[src/rtl/rf_pkg.sv]
// Shared definitions for the register-file sequencer: opcodes, FSM states,
// flag bit positions and opcode classification helpers.
package rf_pkg;

  localparam logic [3:0] OP_NOP  = 4'h0;
  localparam logic [3:0] OP_ADD  = 4'h1;
  localparam logic [3:0] OP_SUB  = 4'h2;
  localparam logic [3:0] OP_AND  = 4'h3;
  localparam logic [3:0] OP_OR   = 4'h4;
  localparam logic [3:0] OP_XOR  = 4'h5;
  localparam logic [3:0] OP_MOV  = 4'h6;
  localparam logic [3:0] OP_MOVI = 4'h7;
  localparam logic [3:0] OP_CMP  = 4'h8;

  typedef enum logic [1:0] {
    IDLE = 2'd0,
    READ = 2'd1,
    EXEC = 2'd2,
    WB   = 2'd3
  } state_t;

  localparam int unsigned FLAG_C = 3;
  localparam int unsigned FLAG_L = 2;
  localparam int unsigned FLAG_F = 1;
  localparam int unsigned FLAG_Z = 0;

  function automatic logic op_writes(input logic [3:0] op);
    return (op >= OP_ADD) && (op <= OP_MOVI);
  endfunction

  function automatic logic op_sets_flags(input logic [3:0] op);
    return (op == OP_ADD) || (op == OP_SUB) || (op == OP_CMP);
  endfunction

  function automatic logic op_illegal(input logic [3:0] op);
    return op > OP_CMP;
  endfunction

endpackage

[src/rtl/rf_op_sequencer_if.sv]
// Instruction handshake, register-file port and status bundle of the sequencer.
interface rf_op_sequencer_if;
  logic        InstrValid;
  logic [15:0] Instr;
  logic        InstrReady;
  logic [3:0]  RdestRegLoc;
  logic [3:0]  RsrcRegLoc;
  logic [15:0] RdestOut;
  logic [15:0] RsrcOut;
  logic        WrEn;
  logic [15:0] WrData;
  logic [3:0]  Flags;
  logic        Done;
  logic        Illegal;

  // master: the sequencer, which owns the register file's address/write side
  modport master (
    input  InstrValid, Instr, RdestOut, RsrcOut,
    output InstrReady, RdestRegLoc, RsrcRegLoc, WrEn, WrData, Flags, Done, Illegal
  );

  modport slave (
    output InstrValid, Instr, RdestOut, RsrcOut,
    input  InstrReady, RdestRegLoc, RsrcRegLoc, WrEn, WrData, Flags, Done, Illegal
  );
endinterface

[src/rtl/rf_alu.sv]
// Combinational ALU: 16-bit result plus candidate {C, L, F, Z} flags.
module rf_alu
  import rf_pkg::*;
(
  input  logic [3:0]  opcode,
  input  logic [15:0] A,
  input  logic [15:0] B,
  input  logic [7:0]  imm,
  output logic [15:0] result,
  output logic [3:0]  flags_next
);

  logic [16:0] sum;
  logic [16:0] diff;

  assign sum  = {1'b0, A} + {1'b0, B};
  assign diff = {1'b0, A} - {1'b0, B};

  always_comb begin
    result     = '0;
    flags_next = '0;
    case (opcode)
      OP_ADD: begin
        result             = sum[15:0];
        flags_next[FLAG_C] = sum[16];
        flags_next[FLAG_F] = (A[15] == B[15]) && (sum[15] != A[15]);
      end
      OP_SUB, OP_CMP: begin
        // bit 16 of the widened difference is the unsigned borrow (A < B)
        result             = diff[15:0];
        flags_next[FLAG_C] = diff[16];
        flags_next[FLAG_L] = diff[16];
        flags_next[FLAG_F] = (A[15] != B[15]) && (diff[15] != A[15]);
      end
      OP_AND:  result = A & B;
      OP_OR:   result = A | B;
      OP_XOR:  result = A ^ B;
      OP_MOV:  result = B;
      OP_MOVI: result = {8'h00, imm};
      default: result = '0;
    endcase
    flags_next[FLAG_Z] = (result == '0);
  end

endmodule

[src/rtl/rf_op_sequencer.sv]
// Four-phase sequencer (IDLE/READ/EXEC/WB) executing one register-register
// instruction at a time against the 16 x 16-bit register file.
module rf_op_sequencer
  import rf_pkg::*;
(
  input  logic                Clk,
  input  logic                Rst,
  rf_op_sequencer_if.master   bus
);

  state_t      state, state_nx;
  logic        ready_q;
  logic [15:0] instr_q;
  logic [15:0] opa_q, opb_q;
  logic [15:0] result_q;
  logic [3:0]  flags_q;

  logic [3:0]  opcode;
  logic [15:0] alu_result;
  logic [3:0]  alu_flags;
  logic        accept;

  assign opcode = instr_q[15:12];
  assign accept = (state == IDLE) && ready_q && bus.InstrValid;

  rf_alu u_alu (
    .opcode     (opcode),
    .A          (opa_q),
    .B          (opb_q),
    .imm        (instr_q[7:0]),
    .result     (alu_result),
    .flags_next (alu_flags)
  );

  // Ready is registered from the next state so it stays low during reset
  // and only rises on the first edge after release.
  always_ff @(posedge Clk or negedge Rst) begin
    if (!Rst) begin
      state   <= IDLE;
      ready_q <= 1'b0;
    end else begin
      state   <= state_nx;
      ready_q <= (state_nx == IDLE);
    end
  end

  always_ff @(posedge Clk or negedge Rst) begin
    if (!Rst) begin
      instr_q  <= '0;
      opa_q    <= '0;
      opb_q    <= '0;
      result_q <= '0;
      flags_q  <= '0;
    end else begin
      case (state)
        IDLE: if (accept) instr_q <= bus.Instr;
        READ: begin
          opa_q <= bus.RdestOut;
          opb_q <= bus.RsrcOut;
        end
        EXEC: begin
          result_q <= alu_result;
          if (op_sets_flags(opcode)) flags_q <= alu_flags;
        end
        default: ;
      endcase
    end
  end

  always_comb begin
    state_nx    = state;
    bus.WrEn    = 1'b0;
    bus.Done    = 1'b0;
    bus.Illegal = 1'b0;
    case (state)
      IDLE: if (accept) state_nx = READ;
      READ: state_nx = EXEC;
      EXEC: state_nx = WB;
      WB: begin
        bus.WrEn    = op_writes(opcode);
        bus.Done    = 1'b1;
        bus.Illegal = op_illegal(opcode);
        state_nx    = IDLE;
      end
      default: state_nx = IDLE;
    endcase
  end

  assign bus.InstrReady  = ready_q;
  assign bus.RdestRegLoc = instr_q[11:8];
  assign bus.RsrcRegLoc  = instr_q[3:0];
  assign bus.WrData      = result_q;
  assign bus.Flags       = flags_q;

endmodule

[src/flat_wrapper.sv]
// flat-port wrapper written by rule: the top's interface ports become plain ports
module rf_op_sequencer_flat import rf_pkg::*;
  (Clk, Rst, bus_InstrValid, bus_Instr, bus_RdestOut, bus_RsrcOut, bus_InstrReady, bus_RdestRegLoc, bus_RsrcRegLoc, bus_WrEn, bus_WrData, bus_Flags, bus_Done, bus_Illegal);
  rf_op_sequencer_if bus_i ();
  input  logic Clk;
  input  logic Rst;
  input wire logic [$bits(bus_i.InstrValid)-1:0] bus_InstrValid;
  input wire logic [$bits(bus_i.Instr)-1:0] bus_Instr;
  input wire logic [$bits(bus_i.RdestOut)-1:0] bus_RdestOut;
  input wire logic [$bits(bus_i.RsrcOut)-1:0] bus_RsrcOut;
  output wire logic [$bits(bus_i.InstrReady)-1:0] bus_InstrReady;
  output wire logic [$bits(bus_i.RdestRegLoc)-1:0] bus_RdestRegLoc;
  output wire logic [$bits(bus_i.RsrcRegLoc)-1:0] bus_RsrcRegLoc;
  output wire logic [$bits(bus_i.WrEn)-1:0] bus_WrEn;
  output wire logic [$bits(bus_i.WrData)-1:0] bus_WrData;
  output wire logic [$bits(bus_i.Flags)-1:0] bus_Flags;
  output wire logic [$bits(bus_i.Done)-1:0] bus_Done;
  output wire logic [$bits(bus_i.Illegal)-1:0] bus_Illegal;
  assign bus_i.InstrValid = bus_InstrValid;
  assign bus_i.Instr = bus_Instr;
  assign bus_i.RdestOut = bus_RdestOut;
  assign bus_i.RsrcOut = bus_RsrcOut;
  assign bus_InstrReady = bus_i.InstrReady;
  assign bus_RdestRegLoc = bus_i.RdestRegLoc;
  assign bus_RsrcRegLoc = bus_i.RsrcRegLoc;
  assign bus_WrEn = bus_i.WrEn;
  assign bus_WrData = bus_i.WrData;
  assign bus_Flags = bus_i.Flags;
  assign bus_Done = bus_i.Done;
  assign bus_Illegal = bus_i.Illegal;
  rf_op_sequencer u_core (.Clk(Clk), .Rst(Rst), .bus(bus_i));
endmodule
[config.mk]
export PLATFORM = asap7
export DESIGN_NAME = rf_op_sequencer_flat
export DESIGN_NICKNAME = d
export VERILOG_FILES = /design/src/rtl/rf_pkg.sv /design/src/rtl/rf_op_sequencer_if.sv /design/src/rtl/rf_alu.sv /design/src/rtl/rf_op_sequencer.sv /design/src/flat_wrapper.sv
export SDC_FILE = /design/constraint.sdc
export NUM_CORES = 1
export LEC_CHECK = 0
export ABC_AREA = 1
export ABC_CLOCK_PERIOD_IN_PS = 990
export BUFFER_PORTS_ARGS = -buffer_cell BUFx4_ASAP7_75t_R
export CAP_MARGIN = 5
export CORE_ASPECT_RATIO = 1.4
export CORE_MARGIN = 1
export CORE_UTILIZATION = 55
export CORNER = TC
export CTS_CLUSTER_SIZE = 14
export DETAILED_ROUTE_END_ITERATION = 6
export GPL_TIMING_DRIVEN = 0
export PLACE_DENSITY = 0.77
export SLEW_MARGIN = 20
export SYNTH_ARGS = -nofsm -noshare
export SYNTH_HDL_FRONTEND = slang
export SYNTH_SLANG_ARGS = --single-unit
[constraint.sdc]
# times in ps, capacitances in fF
create_clock -name Clk -period 990 [get_ports Clk]
set_input_delay 198 -clock Clk [delete_from_list [all_inputs] [get_ports Clk]]
set_output_delay 198 -clock Clk [all_outputs]
set_load 2 [all_outputs]
==> summary.md, run 1 <==
| Metric | Value |
|---|---|
| Status | finished clean |
| Critical path type | flip-flop to output pin |
| Final net count | 994 |
| Hold-fix buffers, CTS | 0 |
| Fraction of layout cells with a size suffix above 1 | ~25% |
| Port buffer count | 82 |
| Drt first pass iters | 5 |
| Die Ht | 17.3 um |
| CTS sink count | 71 |
| Clock slew at reported path FFs | around 27 ps |
| Antenna-violating nets left | 0 |
| Overall die area | 225 um^2 |
| Total track usage | 11.0% |
| Area leader, netlist | DFFASRHQNx1 |
| Routed length on M2 | 678 um |
| Fmax achieved | a little over 2000 MHz |
| # IOs | between 80 and 90 |
| RePlAce Congestion | 0.622 |
| Worst hold start | u_core.bus.Flags[2] |
| Reg-to-reg slack, setup | 566 ps |
| Clock Skews | between 5 and 6 ps |
| Fin util | 66.0% |
| Slew headroom | between 30% and 40% |
| Sequential share of the synthesized area | 29.1% |
| Row cnt | 56 |
| Pins over their slew limit | 0 |
| Via count | 6746 |
| Reg2Reg Launch Point | u_core.opa_q[1] |
| Largest net degree at the start of global routing | 72 |
| Flops & latches, synth | 71 |
| Cells after synthesis | 777 |
| Area delta synth->final | 17.8% |
| CTS tree | built |
| Synth cell types | 39 |
| TNS Setup | 0 ps |
| Syn Area/Cell | 0.119 um^2 |
| Mapped Area | between 90 and 100 um^2 |
| First-pass GRT wire length | between 3000 and 4000 um |
| Hold Path Depth | 1 |
| Final Hold Viols | 0 |
| CTS root buffer | BUFx4 |
| Hold_ws | 56.0 ps |
| # diodes | 0 |
| Routed len/inst | around 1.8 um |
| RSZ-0062 raised after global routing | false |
| Reg2Reg Depth | 14 |
| HPWL after detailed placement | 1670 um |
| Max-cap violation count | 0 |
| Commonest cells in the netlist | 116 x NOR2x1, 109 x INVx1, 86 x NAND2x1 |
| DRT Wirelength | 1940 um |
| Primary FF master, synth | DFFASRHQNx1 |
| Initial Utilization | 56.0% |
| RR Endpoint | u_core.bus.Flags[0] |
| Slew @ Worst Pin | about 210 ps |
| Worst-path maximum fanout | 4 |
| Hold EP | u_core.bus.Flags[2] |
| CTS H-tree lvls | 3 |
| Top cell type's share of synthesized area | 29.1% |
| Core Box Area | about 160 um^2 |
| Num CTS Buffers | 9 |
| Hold WC Path Type | flip-flop to flip-flop |
| Crit end category | output pin |
| Clock Latency Late Sink | 65 ps |
| Minimum clock period | 484 ps |
| Crit start category | flip-flop |
| CP Data Required Time | around 800 ps |
| Most frequent cell after synthesis | NOR2x1 |
| Initial DRC count | 128 |
| Clk buf depth | 2 |
| Ys async rst share | 100% |
| Die Wd | 13.0 um |
| M3 Wirelength | 1070 um |
| Total global routing overflow | 0 |
| Gates resized, CTS repair | 0 |
| Final period util | 48.9% |
| Critical path arrival | approximately 290 ps |
| DRC violations left | 0 |
| Vias/cell | 6.38 |
| Post-CTS Setup Inserts | 0 |
| Synth area leaders | DFFASRHQNx1 29%, NOR2x1 11%, NAND2x1 8.1% |
| Synth warn | 1 |
| M4 WL | 154 um |
| Final Setup Violations | 0 |
| Number of global-route vias before repair | 6299 |
[flip-flops by register name, indices dropped and copies added (netlist names)]
register and flops:
u_core.bus.WrData 16, u_core.instr_q 16, u_core.opa_q 16, u_core.opb_q 16, u_core.bus.Flags 4, u_core.state 2, u_core.bus.InstrReady 1
[area by class of cell]
cell class / instances / area (um^2)
Multi-Input combinational cell: 547 / 56.7
Fill cell: 989 / 56.1
Sequential cell: 71 / 26.9
Timing Repair Buffer: 82 / 8.37
Inverter: 117 / 5.32
Buffer: 41 / 3.37
Tap cell: 112 / 3.27
Tie cell: 71 / 3.11
Clock buffer: 10 / 0.991
Clock inverter: 6 / 0.744
[layer usage]
| metal | GRT usage, % | up-vias | part of all wire, % |
|---|---|---|---|
| M1 | - | 2732 | - |
| M2 | 23.2 | 3670 | 35 |
| M3 | 24.9 | 304 | 55 |
| M4 | 2.76 | 40 | 7.9 |
| M5 | 2.11 | 0 | 2.0 |
| M6 | 0 | 0 | 0 |
| M7 | 0 | - | 0 |
[per-stage QoR]
stage	setup WS (ps)	instance area [um^2]	cells
finish	506	109	1057
global placement	569	107	1041
global route	495	109	1057
CTS	506	109	1057
floorplan	594	95.4	847
detailed placement	566	107	1041
[how the worst max path moves through the flow]
stage / from / to / slack, ps / cells after the start
floorplan: u_core.opa_q[1] / u_core.bus.Flags[0] / 594 / 14
detailed placement: u_core.opa_q[1] / u_core.bus.Flags[0] / 566 / 14
CTS: u_core.instr_q[12] / bus_WrEn / 506 / 5
global route: u_core.instr_q[12] / bus_WrEn / 495 / 5
global placement: u_core.opa_q[1] / u_core.bus.Flags[0] / 569 / 14
finish: u_core.instr_q[12] / bus_WrEn / 506 / 5
[cells by family (layout without fill, tap and decap cells)]
logic type               Yosys count  count (layout)  share of synthesized area, %
flip-flops                        71              71                          29.1
buffers and inverters            158             256                          9.41
AND/OR/NAND/NOR                  300             300                          30.5
XOR/XNOR                          30              30                          5.21
adder cells (fa/ha/maj)            6               6                          1.09
other                              1              71                        0.0473
AO/OA/AOI/OAI                    211             211                          24.7
[critical path, stage by stage, from the launching register on]
cell and delay, ps:
DFFASRHQNx1 96, NAND2x2 30, NOR2x1 23, INVx1 19, AND3x1 26, BUFx4 26
[cell usage in the layout, fill, tap and decap left out, types with 2 or more instances in the layout]
master and count:
MAJx2 3, AOI22x1 5, OAI22x1 7, XOR2x2 21, INVx4 2, NOR2x1 116, XNOR2x2 9, INVx2 5
INVx1 109, OR2x2 6, TIEHIx1 71, NAND3x1 11, NAND2x1 86, AO221x1 5, AOI21x1 42, BUFx3 5
NOR3x1 7, NAND2x2 7, AND2x2 19, OR3x1 7, NOR2x2 3, BUFx2 34, AO21x1 77, BUFx4 91
OAI21x1 48, OA21x2 20, AO22x1 2, FAx1 3, DFFASRHQNx1 71, AND3x1 38, INVx3 4
Power of run 1 is not shown: default switching activity piles up to over one toggle a cycle in this logic, so the estimate is an artifact.
==> inputs of run 2 (changes only) <==
Settings changed: ABC_CLOCK_PERIOD_IN_PS 990 to 400, CORE_UTILIZATION 55 to 54, PLACE_DENSITY 0.77 to 0.79.
Clock period 990 ps to 400 ps, I/O delays scaled along.
==> summary.md, run 2 (synthesis results as in run 1) <==
| Metric | Value |
|---|---|
| Core Box Area | 170 um^2 (+2.8%) |
| Routed length on M2 | 672 um (-0.88%) |
| Most frequent cells in the layout | 109 x NOR2x1, 105 x INVx1, 91 x BUFx4 |
| Hold WC Path Type | input pin to asynchronous set/reset pin |
| RSZ-0062 raised after global routing | false |
| Clock Latency Late Sink | 66 ps (about the same) |
| Slew @ Worst Pin | 191 ps (-21.5 ps) |
| Crit start category | flip-flop |
| Area delta synth->final | 21.1% |
| CTS tree | built |
| Port buffer count | 82 (unchanged) |
| CTS sink count | 71 (unchanged) |
| DRT Wirelength | 2020 um (+4.0%) |
| Fmax achieved | 2580 MHz |
| # diodes | 0 (unchanged) |
| DP Area | 107 um^2 (about the same) |
| Row cnt | 57 (+1.8%) |
| Worst-path maximum fanout | 4 (unchanged) |
| M4 WL | 183 um (+19%) |
| Initial DRC count | 96 (-25%) |
| Reg-to-reg slack, setup | 12 ps (-554 ps) |
| HPWL after detailed placement | 1670 um (about the same) |
| Routed len/inst | 1.86 um (+1.4%) |
| M3 Wirelength | 1120 um (+4.8%) |
| Clock slew at reported path FFs | 27 ps (about the same) |
| Total track usage | 11.1% (+0.16 points) |
| Max-cap violation count | 0 (unchanged) |
| Final net count | 1019 (+2.5%) |
| Reg2Reg Depth | 14 (unchanged) |
| Commonest non-fill, non-tap cell in the layout | NOR2x1 |
| Crit path buf inv count | 3 (+1) |
| Crit-path slowest cell | DFFASRHQNx1 |
| Clock Skews | 5.19 ps (+0.0798 ps) |
| Final Hold Viols | 0 (unchanged) |
| Crit-path cells | BUFx3, INVx1, FAx1, INVx1, NAND2x1, AOI21x1, AOI21x1, XOR2x2, NOR2x1, NOR2x1, NAND3x1, NOR2x1, NAND3x1, OAI21x1 |
| Total global routing overflow | 0 (unchanged) |
| Pins over their slew limit | 0 (unchanged) |
| Critical path arrival | 435 ps (+148 ps) |
| Vias/cell | 6.48 (+1.6%) |
| Overall die area | 228 um^2 (+1.6%) |
| Reg2Reg Launch Point | u_core.opa_q[1] |
| Design Area, Final | 112 um^2 (+2.9%) |
| Clk buf depth | 2 (unchanged) |
| Drt first pass iters | 4 (-1) |
| CTS H-tree lvls | 3 (unchanged) |
| Die Ht | 17.5 um (+0.82%) |
| Critical path type | flip-flop to flip-flop |
| First-pass GRT wire length | 3190 um (+2.8%) |
| CTS root buffer | BUFx4 |
| Largest net degree at the start of global routing | 72 (unchanged) |
| Most used cell, CP | NOR2x1 |
| Slew headroom | 40.2% (+6.7 points) |
| # IOs | 83 (unchanged) |
| Antenna-violating nets left | 0 (unchanged) |
| Number of global-route vias before repair | 6514 (+3.4%) |
| RePlAce Congestion | 0.624 (+0.31%) |
| Fin util | 66.0% (about the same) |
| Crit end category | flip-flop |
| CP Data Required Time | 446 ps (-346 ps) |
| Final Setup Violations | 0 (unchanged) |
| Fraction of layout cells with a size suffix above 1 | 28.2% (+3.2 points) |
| Crit-path max cell delay | 77 ps (-19 ps) |
| Die Wd | 13.1 um (+0.78%) |
| RR Endpoint | u_core.bus.Flags[0] |
| Status | finished clean |
| Cell family with most CP delay | simple AND/OR/NAND/NOR gates |
| Via count | 7027 (+4.2%) |
| Num CTS Buffers | 9 (unchanged) |
| DRC violations left | 0 (unchanged) |
| Minimum clock period | 388 ps |
| Final period util | 97.1% |
| Initial Utilization | 54.5% (-1.5 points) |
## run 2: metal layers
metal / GRT usage (%) / vias to the layer above / part of all wire, %
M1: - / 2782 / -
M2: 23.2 / 3814 / 33
M3: 25.6 / 386 / 56
M4: 2.58 / 45 / 9.1
M5: 2.21 / 0 / 2.0
M6: 0 / 0 / 0
M7: 0 / - / 0
## run 2: cell type report
cell class | count | area (um^2)
fill | 930 | 57.6
multi-input combinational | 547 | 57.2
sequential | 71 | 26.9
timing repair buffer | 108 | 10.8
inverter | 117 | 5.38
buffer | 40 | 3.50
tap | 114 | 3.32
tie | 71 | 3.11
clock buffer | 10 | 0.991
clock inverter | 6 | 0.744
## run 2: through the flow
stage | cells | TNS, ps | setup WS [ps] | hold slack [ps]
detailed placement | 1043 | -29.2 | -24.6 | 57.5
global route | 1084 | 0 | 1.66 | 35.3
floorplan | 847 | 0 | 4.39 | 54.9
CTS | 1072 | 0 | 0.707 | 37.4
finish | 1084 | 0 | 11.7 | 36.0
global placement | 1043 | -24.8 | -22.2 | 56.9
## run 2: repair_timing
action,4_1_cts,5_1_grt
setup buffers,13,13
hold buffers,0,0
endpoints found under the setup margin,2,1
endpoints found under the hold margin,0,0
pin swaps,5,6
gates resized for setup,10,10
## run 2: worst max path at each step
| stage | slack, ps | from | depth (start not counted) | to |
|---|---|---|---|---|
| 3_5_place_dp | -25 | u_core.opa_q[1] | 14 | u_core.bus.Flags[0] |
| 2_1_floorplan | 4 | u_core.opa_q[1] | 14 | u_core.bus.Flags[0] |
| 5_1_grt | 2 | u_core.opa_q[1] | 14 | u_core.bus.Flags[0] |
| 3_3_place_gp | -22 | u_core.opa_q[1] | 14 | u_core.bus.Flags[0] |
| 4_1_cts | 0.7 | u_core.opb_q[8] | 13 | u_core.bus.Flags[0] |
| 6_report | 12 | u_core.opa_q[1] | 14 | u_core.bus.Flags[0] |
Power of run 2 is left out for the same reason.
==> inputs of run 3 (changes only) <==
Settings changed: RECOVER_POWER set to 100.
==> summary.md, run 3 (synthesis results as in run 1) <==
| Metric | Value |
|---|---|
| Clk buf depth | 2 (unchanged) |
| Total global routing overflow | 0 (unchanged) |
| Fmax achieved | 2580 MHz (about the same) |
| Hold_ws | 37.9 ps (+1.90 ps) |
| Hold-fix buffers, CTS | 0 (unchanged) |
| Busiest grt layer | M3 |
| Clock Skews | 5.19 ps (unchanged) |
| Worst-path maximum fanout | 4 (unchanged) |
| CTS sink count | 71 (unchanged) |
| Final period util | 97.1% (about the same) |
| Initial Utilization | 54.5% (unchanged) |
| Crit-path slowest cell | DFFASRHQNx1 |
| Slew @ Worst Pin | 321 ps (+130 ps) |
| Antenna-violating nets left | 0 (unchanged) |
| DRT Wirelength | 2020 um (unchanged) |
| Largest net degree at the start of global routing | 72 (unchanged) |
| Critical path type | flip-flop to flip-flop |
| Slew headroom | -0.392% (-41 points) |
| Clock Latency Late Sink | 66 ps (about the same) |
| Max-cap violation count | 0 (unchanged) |
| Pins over their slew limit | 13 (+13) |
| Clock slew at reported path FFs | 27 ps (about the same) |
| Vias/cell | 6.48 (about the same) |
| Final Hold Viols | 0 (unchanged) |
| Number of global-route vias before repair | 6514 (unchanged) |
| M3 GRT Util | 25.6% (unchanged) |
| RePlAce Congestion | 0.624 (unchanged) |
| Initial DRC count | 96 (unchanged) |
| Final Setup Violations | 0 (unchanged) |
| Row cnt | 57 (unchanged) |
| Crit end category | flip-flop |
| RSZ-0062 raised after global routing | false |
| M2 usage | 23.2% (unchanged) |
| Num CTS Buffers | 9 (unchanged) |
| Via count | 7025 (-0.028%) |
| # IOs | 83 (unchanged) |
| Core Box Area | 170 um^2 (unchanged) |
| Critical path arrival | 434 ps (about the same) |
| Final net count | 1019 (unchanged) |
| Drt first pass iters | 4 (unchanged) |
| Status | finished, violations left |
| Crit start category | flip-flop |
| DRC violations left | 0 (unchanged) |
| Minimum clock period | 388 ps (-0.0289 ps) |
| Routed len/inst | 1.86 um (unchanged) |
| Total track usage | 11.1% (unchanged) |
| TNS Setup | 0 ps (unchanged) |
| # diodes | 0 (unchanged) |
| Overall die area | 228 um^2 (unchanged) |
| CTS root buffer | BUFx4 |
| Crit-path max cell delay | 77 ps (about the same) |
| Most frequent cells in the layout | 109 x NOR2x1, 105 x INVx1, 90 x BUFx4 |
| Commonest non-fill, non-tap cell in the layout | NOR2x1 |
| Crit-path cells | BUFx3, INVx1, FAx1, INVx1, NAND2x1, AOI21x1, AOI21x1, XOR2x2, NOR2x1, NOR2x1, NAND3x1, NOR2x1, NAND3x1, OAI21x1 |
| Crit path buf inv count | 3 (unchanged) |
| Hold WC Path Type | input pin to flip-flop |
| First-pass GRT wire length | 3190 um (unchanged) |
| Filler cells | 931 (+0.11%) |
| M4 global-route usage | 2.58% (unchanged) |
| CTS H-tree lvls | 3 (unchanged) |
| Failing checks | max-slew violations |
| CTS tree | built |
| Port buffer count | 82 (unchanged) |
| CP Data Required Time | 446 ps (about the same) |
| Die Wd | 13.1 um (unchanged) |
| HPWL after detailed placement | 1670 um (unchanged) |
| Fin util | 66.0% (about the same) |
| Die Ht | 17.5 um (unchanged) |
| Fraction of layout cells with a size suffix above 1 | 28.2% (unchanged) |
| Area delta synth->final | 21.1% (about the same) |
| Most used cell, CP | NOR2x1 |
| Cell family with most CP delay | simple AND/OR/NAND/NOR gates |
## run 3: cell count changes in the layout (fill, tap and decap cells not counted)
cell   previous run  this run
BUFx2            27        29
BUFx3            33        32
BUFx4            91        90
## run 3: final timing paths
check / startpoint / end / slack, ps / cells past startpoint
worst max-delay path: u_core.opa_q[1] / u_core.bus.Flags[0] / 12 / 14
worst min-delay path: bus_Instr[3] / u_core.instr_q[3] / 38 / 2
worst max register to register: u_core.opa_q[1] / u_core.bus.Flags[0] / 12 / 14
worst min register to register: u_core.bus.Flags[2] / u_core.bus.Flags[2] / 56 / 1
max in group asynchronous: Rst / u_core.opa_q[4] / 256 / 1
min in group asynchronous: Rst / u_core.bus.WrData[15] / 70 / 1
## run 3: area by class of cell
type                            count  area [um^2]  area share [%]
Timing Repair Buffer              108         10.7            9.58
Clock buffer                       10        0.991           0.886
Inverter                          117         5.38            4.81
Tie cell                           71         3.11            2.78
Buffer                             40         3.50            3.13
Clock inverter                      6        0.744           0.665
Multi-Input combinational cell    547         57.2            51.1
Tap cell                          114         3.32            2.97
Sequential cell                    71         26.9            24.1
## run 3: through the flow
| step | instance area, um^2 | setup slack, ps | std cells |
|---|---|---|---|
| after detailed placement | 107 | -24.6 | 1043 |
| after global placement | 107 | -22.2 | 1043 |
| after global routing | 112 | 1.66 | 1084 |
| final | 112 | 11.7 | 1084 |
| after floorplan | 95.4 | 4.39 | 847 |
| after CTS | 110 | 0.707 | 1072 |
## run 3: what timing repair did
action                     4_1_cts  5_1_grt
setup buffers                   13       13
gates cloned                     0        0
pin swaps                        5        6
setup endpoints to repair        2        1
resized for setup               10       10
## run 3: per-layer routing
layer	routed length, um	part of all wire, %
M2	672	33
M3	1120	56
M4	183	9.1
M5	41	2.0
M6	0	0
M7	0	0
## run 3: worst reg2reg max path, delay by kind of cell (launching register included)
kind,cells,stage delay [ps]
DFF,1,77
adders and majority gates,1,30
AOI/OAI and AO/OA,3,59
xor gates and xnor gates,1,40
buffers and inverters,3,74
and+or+nand+nor,6,87
Power of run 3 is left out for the same reason.
